File: src/rtl/io_pkg.sv
// Purpose : shared constants and decode helper for the output-port write path.
// Latency : n/a (package, no logic).
// Backpr. : n/a.
// Contents: port window base/size, per-port select codes, requester indices,
//           in_window() decode on addr[7:2].
package io_pkg;

  // addr[7:2] value selecting port 0; the window is PORT_BASE .. PORT_BASE+NPORTS-1
  localparam logic [5:0]  PORT_BASE = 6'b100000;
  localparam int unsigned NPORTS    = 3;

  localparam logic [5:0]  PORT0_SEL = 6'b100000;
  localparam logic [5:0]  PORT1_SEL = 6'b100001;
  localparam logic [5:0]  PORT2_SEL = 6'b100010;

  // Requester indices: CPU store path and debug/loader master
  localparam logic        REQ_CPU   = 1'b0;
  localparam logic        REQ_DBG   = 1'b1;

  // True when the word-select field addr[7:2] falls inside the port window.
  // Done in 7 bits so base+nports cannot wrap around the 6-bit field.
  function automatic logic in_window(input logic [5:0]  sel,
                                     input logic [5:0]  base,
                                     input int unsigned nports);
    logic [6:0] s;
    logic [6:0] lo;
    logic [6:0] hi;
    s  = {1'b0, sel};
    lo = {1'b0, base};
    hi = lo + 7'(nports);
    return (s >= lo) && (s < hi);
  endfunction

endpackage

File: src/rtl/io_req_slot.sv
// Purpose : one-entry write buffer (addr+data) between a requester and the arbiter.
// Latency : captured at the accepting edge; visible as full one cycle later.
// Backpr. : ready is the registered EMPTY state; no combinational valid->ready path.
// Ports   : io_clk/reset; valid/ready/addr/data from the requester;
//           pop from the arbiter (grant); full/slot_addr/slot_data to the arbiter.
module io_req_slot #(
  parameter int DATA_W = 32
) (
  input  logic              io_clk,
  input  logic              reset,
  input  logic              valid,
  output logic              ready,
  input  logic [DATA_W-1:0] addr,
  input  logic [DATA_W-1:0] data,
  input  logic              pop,
  output logic              full,
  output logic [DATA_W-1:0] slot_addr,
  output logic [DATA_W-1:0] slot_data
);

  localparam logic [0:0] SLOT_EMPTY = 1'b0;
  localparam logic [0:0] SLOT_FULL  = 1'b1;

  logic [0:0] state;

  assign full  = (state == SLOT_FULL);
  assign ready = (state == SLOT_EMPTY);

  // A slot is only ever filled while EMPTY and only ever popped while FULL,
  // so fill and pop can never collide on the same edge.
  always_ff @(posedge io_clk or posedge reset) begin
    if (reset) begin
      state     <= SLOT_EMPTY;
      slot_addr <= '0;
      slot_data <= '0;
    end else begin
      case (state)
        SLOT_EMPTY: begin
          if (valid) begin
            state     <= SLOT_FULL;
            slot_addr <= addr;
            slot_data <= data;
          end
        end
        SLOT_FULL: begin
          if (pop) begin
            state <= SLOT_EMPTY;
          end
        end
        default: state <= SLOT_EMPTY;
      endcase
    end
  end

endmodule

File: src/rtl/io_write_arbiter.sv
// Purpose : shares the output-port write path between CPU (req 0) and debug (req 1).
// Latency : accept at edge N -> strobe after N+1 (uncontested, +1 cycle if contested).
// Backpr. : per-requester one-entry slot; rN_ready low while that slot holds a write.
// Ports   : io_clk/reset; rN_valid/rN_ready/rN_addr/rN_data per requester;
//           io_addr/io_datain/write_io_enable to the port bank;
//           err_pulse/err_src for dropped out-of-window writes; wr_count of issued writes.
module io_write_arbiter
  import io_pkg::*;
#(
  parameter int          DATA_W    = 32,
  parameter logic [5:0]  PORT_BASE = io_pkg::PORT_BASE,
  parameter int unsigned NPORTS    = io_pkg::NPORTS,
  parameter int          CNT_W     = 16
) (
  input  logic              io_clk,
  input  logic              reset,
  input  logic              r0_valid,
  output logic              r0_ready,
  input  logic [DATA_W-1:0] r0_addr,
  input  logic [DATA_W-1:0] r0_data,
  input  logic              r1_valid,
  output logic              r1_ready,
  input  logic [DATA_W-1:0] r1_addr,
  input  logic [DATA_W-1:0] r1_data,
  output logic [DATA_W-1:0] io_addr,
  output logic [DATA_W-1:0] io_datain,
  output logic              write_io_enable,
  output logic              err_pulse,
  output logic              err_src,
  output logic [CNT_W-1:0]  wr_count
);

  logic              full0, full1;
  logic [DATA_W-1:0] slot0_addr, slot0_data;
  logic [DATA_W-1:0] slot1_addr, slot1_data;

  logic              rr;          // index of the most recent grant
  logic              gnt_vld;
  logic              gnt_idx;
  logic              pop0, pop1;
  logic [DATA_W-1:0] gnt_addr, gnt_data;
  logic              gnt_ok;

  io_req_slot #(.DATA_W(DATA_W)) u_slot0 (
    .io_clk    (io_clk),
    .reset     (reset),
    .valid     (r0_valid),
    .ready     (r0_ready),
    .addr      (r0_addr),
    .data      (r0_data),
    .pop       (pop0),
    .full      (full0),
    .slot_addr (slot0_addr),
    .slot_data (slot0_data)
  );

  io_req_slot #(.DATA_W(DATA_W)) u_slot1 (
    .io_clk    (io_clk),
    .reset     (reset),
    .valid     (r1_valid),
    .ready     (r1_ready),
    .addr      (r1_addr),
    .data      (r1_data),
    .pop       (pop1),
    .full      (full1),
    .slot_addr (slot1_addr),
    .slot_data (slot1_data)
  );

  // Round robin over two slots: under contention the winner is simply the
  // slot that did not win last time, so a waiting slot is served next cycle.
  always_comb begin
    gnt_vld  = full0 | full1;
    gnt_idx  = (full0 && full1) ? ~rr : full1;
    pop0     = gnt_vld && (gnt_idx == REQ_CPU);
    pop1     = gnt_vld && (gnt_idx == REQ_DBG);
    gnt_addr = (gnt_idx == REQ_DBG) ? slot1_addr : slot0_addr;
    gnt_data = (gnt_idx == REQ_DBG) ? slot1_data : slot0_data;
    gnt_ok   = in_window(gnt_addr[7:2], PORT_BASE, NPORTS);
  end

  // Issue stage. Error grants still consume the slot and advance rr, but
  // leave io_addr/io_datain and the counter untouched.
  always_ff @(posedge io_clk or posedge reset) begin
    if (reset) begin
      rr              <= REQ_CPU;
      io_addr         <= '0;
      io_datain       <= '0;
      write_io_enable <= 1'b0;
      err_pulse       <= 1'b0;
      err_src         <= 1'b0;
      wr_count        <= '0;
    end else begin
      write_io_enable <= 1'b0;
      err_pulse       <= 1'b0;
      if (gnt_vld) begin
        rr <= gnt_idx;
        if (gnt_ok) begin
          write_io_enable <= 1'b1;
          io_addr         <= gnt_addr;
          io_datain       <= gnt_data;
          wr_count        <= wr_count + CNT_W'(1);
        end else begin
          err_pulse <= 1'b1;
          err_src   <= gnt_idx;
        end
      end
    end
  end

endmodule
File: config.mk
export PLATFORM = asap7
export DESIGN_NAME = io_write_arbiter
export DESIGN_NICKNAME = d
export VERILOG_FILES = /design/src/rtl/io_pkg.sv /design/src/rtl/io_req_slot.sv /design/src/rtl/io_write_arbiter.sv
export SDC_FILE = /design/constraint.sdc
export NUM_CORES = 1
export LEC_CHECK = 0
export ABC_CLOCK_PERIOD_IN_PS = 340
export BUFFER_PORTS_ARGS = -buffer_cell BUFx2_ASAP7_75t_R
export CAP_MARGIN = 10
export CORE_MARGIN = 1
export CORE_UTILIZATION = 50
export CORNER = BC
export DETAILED_ROUTE_END_ITERATION = 7
export PLACE_DENSITY_LB_ADDON = 0.15
export SETUP_SLACK_MARGIN = 2.0
export SYNTH_ARGS = -nofsm -noshare
export SYNTH_HDL_FRONTEND = slang
export SYNTH_HIERARCHICAL = 1
export SYNTH_MINIMUM_KEEP_SIZE = 0
export SYNTH_SLANG_ARGS = --single-unit
File: constraint.sdc
# times in ps, capacitances in fF
create_clock -name io_clk -period 340 [get_ports io_clk]
set_clock_uncertainty 5 [all_clocks]
set_input_delay 68 -clock io_clk [delete_from_list [all_inputs] [get_ports io_clk]]
set_output_delay 68 -clock io_clk [all_outputs]
set_load 2 [all_outputs]
# Word level (Yosys, flattened, before mapping)
# Index checks and enable logic that the tools add are counted.
totals:
  inputBits: 132
  wordCells: 43
  out_inout_bits: 85
  ff_bits: 214
op_classes:
  magnitude_cmp: 2
  n_mux: 13
  n_reduce_logical: 8
  bitwise: 6
  add_sub_neg: 1
ops:
  columns: ["op", "n"]
  rows:
  - ["2-to-1 mux 32 bit", 2]
  - ["adder 16 x 1 -> 16 bit (second input constant)", 1]
  - ["2-to-1 mux 1 bit", 9]
  - ["AND reduction 2 bit", 4]
  - ["greater-or-equal comparator 6 bit (second input constant)", 1]
  - ["less-than comparator 6 bit (second input constant)", 1]
  - ["NOT 1 bit", 5]
  - ["logical AND 1 bit", 4]
  - ["case mux 1 bit (2 select lines)", 2]
  - ["OR 1 bit", 1]

# Logic depth before layout (Yosys ltp)
# Gate-level depths: netlist of the first run.
depth:
  ltp_word: 7
  ltp_mapped: 10
  depth_no_buf: 8

# Cells and area by module
# The synthesis of the first run kept the hierarchy.
by_module_without_submodules:
  columns: ["mod", "cells_each", "area_each_um2", "instances"]
  rows:
  - ["io_req_slot", 276, 42.107, 2]
  - ["io_write_arbiter", 496, 65.741, 1]

# Least setup slack after synthesis of the first run
# OpenSTA, ideal clock, no wires.
synth_path:
  path_kind: "flip-flop to flip-flop"
  start: "register u_slot0.state (netlist: u_slot0/full)"
  end: "register wr_count[7]"
  arrival_time_ps: 250.5
  setup_time_ps: 14.7
  required_ps: 320.3
  stages_incl_launch_ff: 10
  slack_ps: 69.8
  path_cell_list: "DFFASRHQNx1 INVx1 INVx1 OAI21x1 INVx3 OR3x1 AO21x1 BUFx3 OR5x1 XNOR2x2"
synth_between:
  elab_chain_cells: 6
  elab_cells_between_ends: 8
  classes_between: "2 x order compare; 2 x mux; 1 x bitwise; 3 x reduce/logical"
synth_lines:
  columns: ["item", "line_no", "source"]
  rows:
  - ["start, declared", "io_req_slot.sv:24", "logic [0:0] state;"]
  - ["start signal, assigned", "io_req_slot.sv:33", "state <= SLOT_EMPTY;"]
  - ["start signal, assigned", "io_req_slot.sv:40", "state <= SLOT_FULL;"]
  - ["start signal, assigned", "io_req_slot.sv:47", "state <= SLOT_EMPTY;"]
  - ["logical AND 1 bit", "io_write_arbiter.sv:74", "gnt_idx = (full0 && full1) ? ~rr : full1;"]
  - ["2-to-1 mux 1 bit", "io_write_arbiter.sv:74", null]
  - ["2-to-1 mux 32 bit", "io_write_arbiter.sv:77", "gnt_addr = (gnt_idx == REQ_DBG) ? slot1_addr : slot0_addr;"]
  - ["greater-or-equal comparator 6 bit or less-than comparator 6 bit (tied branches)", "io_pkg.sv:31", "return (s >= lo) && (s < hi);"]
  - ["logical AND 1 bit", "io_pkg.sv:31", null]
  - ["AND reduction 2 bit (no line) (*)", null, null]
  - ["end signal, assigned", "io_write_arbiter.sv:102", "wr_count <= wr_count + CNT_W'(1);"]
  - ["end, declared", "io_write_arbiter.sv:30", "output logic [CNT_W-1:0] wr_count"]
# Mark *: on every way between the ends. The rest lies on a longest branch, timed or not.
# A chain may end at the register's enable or synchronous reset.

# Worst setup path after layout of the first run
# Ends and elaborated chain as after synthesis.

==> flow_summary.toml, run 1 <==
[timing]
tns_ps = 0
period_share_pct = 81.95
slew_headroom_pct = 30.53
rsz0062_at_grt = "no"
fin_crit_ps = 278.6
fmax_ghz = 3.589
worst_slack_ps = 61.37
worst_pin_slew_ps = 222.3
slew_viol_final = 0
setup_viol = 0
hold_viol = 0

[die]
die_h_um = 19.32
io_pins = 217
die_x_um = 19.32
start_util_pct = 51.02
rows = 63
dieArea_um2 = 373.1
fp.coreArea_um2 = 293.9

[cts]
cts_tree = "done"
clock_sink_count = 214
root_buffer = "BUFx4"
numCtsBuffers = 25
htreeDepth = 1
clk-insertion-delay-late_ps = 71
cts_buffer_depth = 3
cts.clk_slew.worst_paths_ps = 12

[setup_path]
cp.required_ps = 390
reg2reg_depth = 9
crit_slowest_cell = "DFFASRHQNx1"
critPathKind = "reg -> reg"
cp_cell_sequence = "INVx1 > INVx1 > OAI21x1 > INVx3 > OR3x1 > AO21x2 > BUFx6f > OR5x1 > XNOR2x2"
start_kind = "flop"
rr_startpoint = "u_slot0/full"
critPathMaxFanout = 55
rr_endpoint = "wr_count[7]"
cp_common_cell = "INVx1"
end_kind = "flop"
crit_family = "buffers and inverters"
max_stage_delay_ps = 55
crit_arrival_ps = 329
crit_buf_inv = 4
rrSetupSlack_ps = 61

[placed_design]
gp_congestion = 0.5402
dp_hpwl_um = 2067
port_buffers = 216
place_ws_ps = 66.86

[global_route]
grt_max_degree = 66
grt-ovfl-total = 0
grt_pass1_wl_um = 4595
grt.total_usage_pct = 9.600
grt_pass1_vias = 9172

[synth]
syn_area_per_cell_um2 = 0.1431
synthesis.area_um2 = 150.0
synth_warnings = 34
synthCells = 1048
synth.distinct_cells = 23
synth-seq-area-share_pct = 54.10
synth-seq-cells = 214

[routing]
dr_total_vias = 9868
antenna_left = 0
first_pass_iters = 3
wl_m3_um = 1411
m2Wirelength_um = 1104
wire_per_inst_um = 1.826
drt_wl_total_um = 2949
via_per_inst = 6.110
drt_iter0_drc = 175
drc = 0
wl_m4_um = 254

[power_and_ir_drop]
p_per_area_nw_per_um2 = 25830
seq_power_share_pct = 39.4
p_int_uw = 3152
p_sw_uw = 1532
switching_share_pct = 32.71
ir_drop_uv = 8078
power_frac_comb_pct = 43.6
clkPwrFrac_pct = 16.9
p_leak_uw = 0.08900

[min_path]
worstHoldEndpoint = "u_slot1/slot_data[30]"
hp-start = "r1_data[30]"
hold_path_class = "in -> reg"
min_path_cells = 2

[job]
drv_cap = 0

[status]
status = "complete, no violations"

[final_layout]
final_common_cell = "BUFx2"
syn_to_final_growth_pct = 20.92
layout_common_cells = "BUFx2, INVx1, DFFASRHQNx1, TIEHIx1, OA21x2"
nNetsFinal = 1604
insertedDiodeCount = 0
drive_gt1_share_pct = 41.84
power groups by stage:
stage | sequential, µW | clock [µW] | combinational (µW)
floorplan | 1850 | 0 | 1800
CTS | 1850 | 801 | 2060
detailed placement | 1870 | 0 | 2050
global placement | 1860 | 0 | 2040
global route | 1870 | 829 | 2160
finish | 1850 | 792 | 2040
how the worst max path moves through the flow:
stage | to | start | slack [ps] | cells after the start
floorplan | wr_count[7] | u_slot0/full | 70 | 9
global route | wr_count[7] | u_slot0/full | 49 | 9
CTS | wr_count[7] | u_slot0/full | 63 | 9
global placement | wr_count[7] | u_slot0/full | 73 | 9
detailed placement | wr_count[7] | u_slot0/full | 67 | 9
finish | wr_count[7] | u_slot0/full | 61 | 9
per-layer routing:
layer | share of wire (%) | vias up | global-route usage [%]
M1 | - | 3805 | -
M2 | 37 | 5382 | 21.81
M3 | 48 | 519 | 19.44
M4 | 8.6 | 162 | 2.586
M5 | 6.1 | 0 | 3.415
M6 | 0 | 0 | 0
M7 | 0 | - | 0
cells in the mapped netlist:
cell type | number | area (µm²)
INVx1 | 219 | 9.579
DFFASRHQNx1 | 214 | 81.12
OA21x2 | 189 | 19.29
NAND2x1 | 130 | 11.37
AND2x2 | 70 | 6.124
AO21x1 | 62 | 5.424
OR2x2 | 60 | 5.249
BUFx2 | 26 | 1.895
BUFx3 | 12 | 1.050
XNOR2x2 | 12 | 1.925
OR3x1 | 10 | 0.8748
OR4x1 | 9 | 0.9185
BUFx12f | 8 | 2.100
OAI21x1 | 8 | 0.9331
BUFx6f | 4 | 0.5832
NOR2x1 | 3 | 0.2624
TIEHIx1 | 3 | 0.1312
BUFx4f | 2 | 0.2333
BUFx8 | 2 | 0.3499
NAND2x2 | 2 | 0.2916
INVx2 | 1 | 0.05832
INVx3 | 1 | 0.07290
OR5x1 | 1 | 0.1166
state kept, by name, summed over array words and instances (netlist names):
signal,flops
io_addr,32
io_datain,32
u_slot0/slot_addr,32
u_slot0/slot_data,32
u_slot1/slot_addr,32
u_slot1/slot_data,32
wr_count,16
err_pulse,1
err_src,1
rr,1
u_slot0/full,1
u_slot1/full,1
write_io_enable,1
per-stage QoR:
| stage | power (µW) | cells | hold WS [ps] | utilization [%] | instance area, µm² |
|---|---|---|---|---|---|
| final | 4684 | 1615 | 4.930 | 61.69 | 181.3 |
| after global placement | 3903 | 1563 | 32.65 | 59.33 | 174.4 |
| after floorplan | 3643 | 1259 | 31.03 | - | 159.2 |
| after global routing | 4857 | 1615 | -0.7876 | 61.69 | 181.3 |
| after CTS | 4707 | 1607 | 1.716 | 61.49 | 180.7 |
| after detailed placement | 3920 | 1563 | 33.48 | 59.33 | 174.4 |
cells by family (layout without fill, tap and decap cells):
| logic type | count (synthesis) | after routing | share of synthesized area, % |
|---|---|---|---|
| AND/OR/NAND/NOR | 285 | 285 | 16.81 |
| buffers and inverters | 275 | 505 | 10.62 |
| AO/OA/AOI/OAI | 259 | 259 | 17.10 |
| flip-flops | 214 | 214 | 54.10 |
| XOR/XNOR | 12 | 12 | 1.283 |
| other | 3 | 214 | 0.08751 |
area by class of cell:
cell class	count	area (µm²)
clock buffers	44	6.371
well taps	126	3.674
fillers	1625	112.6
flip-flops and latches	214	81.12
inverters	221	9.754
repair buffers	240	18.25
tie cells	214	9.360
multi-input cells	556	52.79
what timing repair did:
action,4_1_cts,5_1_grt
endpoints found under the setup margin,0,0
endpoints found under the hold margin,0,8
hold buffers,0,8
setup buffers,0,0
gates resized for setup,0,0
Power figures use the tool's default switching activity.
==> inputs of run 2 (changes only) <==
--- a/config.mk
+++ b/config.mk
@@ -5,7 +5,7 @@
 export SDC_FILE = /design/constraint.sdc
 export NUM_CORES = 1
 export LEC_CHECK = 0
-export ABC_CLOCK_PERIOD_IN_PS = 340
+export ABC_CLOCK_PERIOD_IN_PS = 290
 export BUFFER_PORTS_ARGS = -buffer_cell BUFx2_ASAP7_75t_R
 export CAP_MARGIN = 10
 export CORE_MARGIN = 1
==> constraint.sdc (replaced) <==
# times in ps, capacitances in fF
create_clock -name io_clk -period 290 [get_ports io_clk]
set_clock_uncertainty 5 [all_clocks]
set_input_delay 58 -clock io_clk [delete_from_list [all_inputs] [get_ports io_clk]]
set_output_delay 58 -clock io_clk [all_outputs]
set_load 2 [all_outputs]
==> flow_summary.toml, run 2 (synthesis gave the netlist of run 1 again) <==
[routing]
drt_wl_total_um = 3078
drt_iter0_drc = 186
antenna_left = 0
first_pass_iters = 4
drc = 0
via_per_inst = 5.946
dr_total_vias = 10380
wire_per_inst_um = 1.763

[power_and_ir_drop]
p_int_uw = 3747
power_frac_comb_pct = 44.4
switching_share_pct = 32.80
power.total_uw = 5575
seq_power_share_pct = 38.8
p_sw_uw = 1828
clkPwrFrac_pct = 16.8
p_per_area_nw_per_um2 = 29180
p_leak_uw = 0.09522
ir_drop_uv = 9998

[global_route]
grt-ovfl-total = 0
grt_pass1_vias = 9884
grt.total_usage_pct = 10.08
grt_pass1_wl_um = 4848
grt_max_degree = 66

[cts]
cts_buffer_depth = 3
htreeDepth = 1
clock_sink_count = 214
cts.clk_slew.worst_paths_ps = 12
numCtsBuffers = 26
cts_tree = "done"
root_buffer = "BUFx4"
ctsResizeCount = 0
clk-insertion-delay-late_ps = 72

[timing]
setup_viol = 0
fin_crit_ps = 265.5
period_share_pct = 91.54
slew_viol_final = 0
fmax_ghz = 3.767
worst_pin_slew_ps = 118.8
tns_ps = 0
hold_viol = 0
rsz0062_at_grt = "no"
slew_headroom_pct = 62.88

[die]
rows = 63
dieArea_um2 = 373.1
die_h_um = 19.32
fp.coreArea_um2 = 293.9
io_pins = 217
die_x_um = 19.32
start_util_pct = 51.02

[setup_path]
end_kind = "flop"
critPathMaxFanout = 34
rr_startpoint = "u_slot0/full"
start_kind = "flop"
cp.required_ps = 343
rr_endpoint = "io_addr[12]"
rrSetupSlack_ps = 25
critPathKind = "reg -> reg"
crit_arrival_ps = 318
reg2reg_depth = 9

[min_path]
worstHoldEndpoint = "u_slot1/slot_data[24]"
min_path_cells = 3
hp-start = "r1_data[24]"
hold_path_class = "in -> reg"

[placed_design]
port_buffers = 216
gp_congestion = 0.5273
dp_hpwl_um = 2127

[status]
status = "complete, no violations"

[final_layout]
layout_common_cells = "BUFx2, INVx1, DFFASRHQNx1, TIEHIx1, OA21x2"
drive_gt1_share_pct = 46.54
syn_to_final_growth_pct = 27.43
seq_area_um2 = 81.12
fillCellCount = 1572
insertedDiodeCount = 0
nNetsFinal = 1736
multi_input_area_um2 = 52.79
final_common_cell = "BUFx2"

[job]
drv_cap = 0
run 2: per-layer routing:
metal  routed length (µm)  vias up  global-route usage [%]
M7                      0        -                       0
M6                      0        0                       0
M5                    156        0                   3.070
M4                    308      154                   2.777
M3                   1507      601                   20.91
M2                   1105     5558                   22.72
M1                      -     4068                       -
run 2: metrics by stage:
step                util (%)  worst slack [ps]  hold slack, ps  instances  area [µm²]
finish                 65.01             24.54           4.607       1746       191.1
global route           65.01             15.69          0.5603       1746       191.1
detailed placement     59.62             31.44           33.23       1573       175.3
global placement       59.62             34.24           33.02       1573       175.3
floorplan                  -             19.84           31.03       1259       159.2
CTS                    65.01             28.96           2.617       1746       191.1
run 2: timing repair:
| action | 4_1_cts | 5_1_grt |
|---|---|---|
| hold buffers | 129 | 0 |
| setup buffers | 0 | 0 |
| hold endpoints to repair | 143 | 0 |
run 2: final cells by class:
| type | instances | area share (%) |
|---|---|---|
| clock buffer | 43 | 3.327 |
| clock inverter | 1 | 0.03815 |
| inverter | 221 | 5.105 |
| multi-input combinational | 556 | 27.63 |
| sequential | 214 | 42.45 |
| tap | 126 | 1.923 |
| tie | 214 | 4.899 |
| timing repair buffer | 371 | 14.63 |
run 2: power by group through the flow:
stage                     Combinational, µW  Sequential (µW)  Clock, µW
after floorplan                        2110             2170          0
after global placement                 2420             2180          0
after detailed placement               2440             2180          0
after CTS                              2480             2160        946
after global routing                   2600             2190        984
final                                  2470             2160        939
run 2: worst max path at each step:
stage                      start       endpoint  slack, ps  cells after the start
finish              u_slot0/full    io_addr[12]         25                      9
global route        u_slot0/full  io_datain[24]         16                      9
CTS                 u_slot0/full  io_datain[29]         29                      8
detailed placement  u_slot0/full    io_addr[16]         31                      8
global placement    u_slot0/full    io_addr[17]         34                      9
floorplan           u_slot0/full    wr_count[7]         20                      9
run 2: critical path: stages, from the launching register on:
cell	delay, ps
DFFASRHQNx1	42
INVx1	18
INVx1	10
OAI21x1	19
INVx3	7
OR3x1	22
AO21x2	39
INVx2	13
BUFx3	36
OA21x2	26
==> inputs of run 3 (changes only) <==
--- a/config.mk
+++ b/config.mk
@@ -13,6 +13,7 @@
 export CORNER = BC
 export DETAILED_ROUTE_END_ITERATION = 7
 export PLACE_DENSITY_LB_ADDON = 0.15
+export REMOVE_ABC_BUFFERS = 1
 export SETUP_SLACK_MARGIN = 2.0
 export SYNTH_ARGS = -nofsm -noshare
 export SYNTH_HDL_FRONTEND = slang
==> flow_summary.toml, run 3 (synthesis gave the netlist of run 1 again) <==
[die]
fp.coreArea_um2 = 293.9
rows = 63
io_pins = 217
die_h_um = 19.32
dieArea_um2 = 373.1
die_x_um = 19.32
start_util_pct = 51.02

[cts]
cts_tree = "done"
holdBufCountCts = 129
ctsResizeCount = 0
cts.clk_slew.worst_paths_ps = 12
htreeDepth = 1
root_buffer = "BUFx4"
numCtsBuffers = 25
clock_sink_count = 214
cts_buffer_depth = 3
clk-insertion-delay-late_ps = 73
cts_setup_buffers = 0

[timing]
worst_slack_ps = 38.18
worst_pin_slew_ps = 140.7
fin_crit_ps = 251.8
tns_ps = 0
fmax_ghz = 3.971
slew_headroom_pct = 56.03
slew_viol_final = 0
hold_viol = 0
rsz0062_at_grt = "no"
period_share_pct = 86.84
setup_viol = 0

[power_and_ir_drop]
p_int_uw = 3819
p_leak_uw = 0.09630
seq_power_share_pct = 38.2
ir_drop_uv = 10320
p_per_area_nw_per_um2 = 29460
clkPwrFrac_pct = 17.7
switching_share_pct = 32.48
power_frac_comb_pct = 44.0
p_sw_uw = 1837

[routing]
drt_wl_total_um = 3123
drc = 0
first_pass_iters = 3
m2Wirelength_um = 1191
wl_m4_um = 340
via_per_inst = 6.078
dr_total_vias = 10630
drt_iter0_drc = 169
antenna_left = 0
wire_per_inst_um = 1.786
wl_m3_um = 1457

[setup_path]
crit_arrival_ps = 301
critPathKind = "reg -> reg"
start_kind = "flop"
critPathMaxFanout = 16
end_kind = "flop"
cp.required_ps = 339

[placed_design]
dp.cells = 1575
dp_hpwl_um = 2135
place_ws_ps = 40.87
port_buffers = 216
gp_congestion = 0.5323

[min_path]
hold_path_class = "in -> reg"

[final_layout]
final_common_cell = "BUFx2"
drive_gt1_share_pct = 46.64
layout_common_cells = "BUFx2, INVx1, DFFASRHQNx1, TIEHIx1, OA21x2"
nNetsFinal = 1737
syn_to_final_growth_pct = 28.05
fillCellCount = 1581
fin_cells = 1749
insertedDiodeCount = 0

[status]
status = "complete, no violations"

[global_route]
grt_pass1_vias = 9869
grt_pass1_wl_um = 4990
grt.total_usage_pct = 10.32
grt-ovfl-total = 0
grt_max_degree = 64

[job]
drv_cap = 0
==> run 3: changes by cell type in the layout (fill, tap and decap cells not counted) <==
cell	delta
BUFx2	-4
BUFx8	+4
BUFx6f	+2
BUFx12	+1
==> run 3: area by class of cell <==
| cell class | count | area (µm²) | area share (%) |
|---|---|---|---|
| inverter | 221 | 9.754 | 5.080 |
| clock buffer | 44 | 6.998 | 3.645 |
| clock inverter | 1 | 0.07290 | 0.03796 |
| timing repair buffer | 373 | 28.24 | 14.71 |
| tie | 214 | 9.360 | 4.875 |
| tap | 126 | 3.674 | 1.913 |
| multi-input combinational | 556 | 52.79 | 27.49 |
| sequential | 214 | 81.12 | 42.25 |
==> run 3: worst paths after layout <==
path                                    from               endpoint  slack, ps  cells past startpoint
worst min-delay path             r1_data[17]  u_slot1/slot_data[17]          6                      3
worst max register to register  u_slot0/full            io_addr[10]         38                      9
max in group asynchronous              reset                     rr        188                      4
worst min register to register    io_addr[7]             io_addr[7]         34                      1
min in group asynchronous              reset          io_datain[31]         12                      3
worst max-delay path            u_slot0/full            io_addr[10]         38                      9
==> run 3: routing by layer <==
metal  global-route usage [%]  vias up  part of all wire [%]
M5                      2.648        0                   4.3
M7                          0        -                     0
M1                          -     4072                     -
M3                      20.44      691                    47
M2                      25.14     5724                    38
M6                          0        0                     0
M4                      2.628      143                    11
==> run 3: power groups by stage <==
stage / clock [µW] / combinational [µW] / sequential [µW]
after floorplan: 0 / 2030 / 2160
after global placement: 0 / 2440 / 2180
after detailed placement: 0 / 2450 / 2180
after CTS: 1010 / 2500 / 2160
after global routing: 1050 / 2620 / 2190
final: 1000 / 2490 / 2160
==> run 3: critical path: stages, from the launching register on <==
cell and delay, ps:
DFFASRHQNx1 42, INVx1 18, INVx1 10, OAI21x1 16, INVx3 7, OR3x1 21, AO21x2 35, INVx2 30
BUFx3 29, OA21x2 19
==> run 3: metrics by stage <==
step | utilization, % | total power [µW] | hold slack, ps | area [µm²]
final | 65.33 | 5656 | 6.394 | 192.0
after global routing | 65.33 | 5856 | 0.01721 | 192.0
after CTS | 65.33 | 5673 | 4.306 | 192.0
after detailed placement | 59.72 | 4635 | 33.07 | 175.5
after global placement | 59.72 | 4617 | 32.62 | 175.5
after floorplan | - | 4199 | 31.03 | 153.0
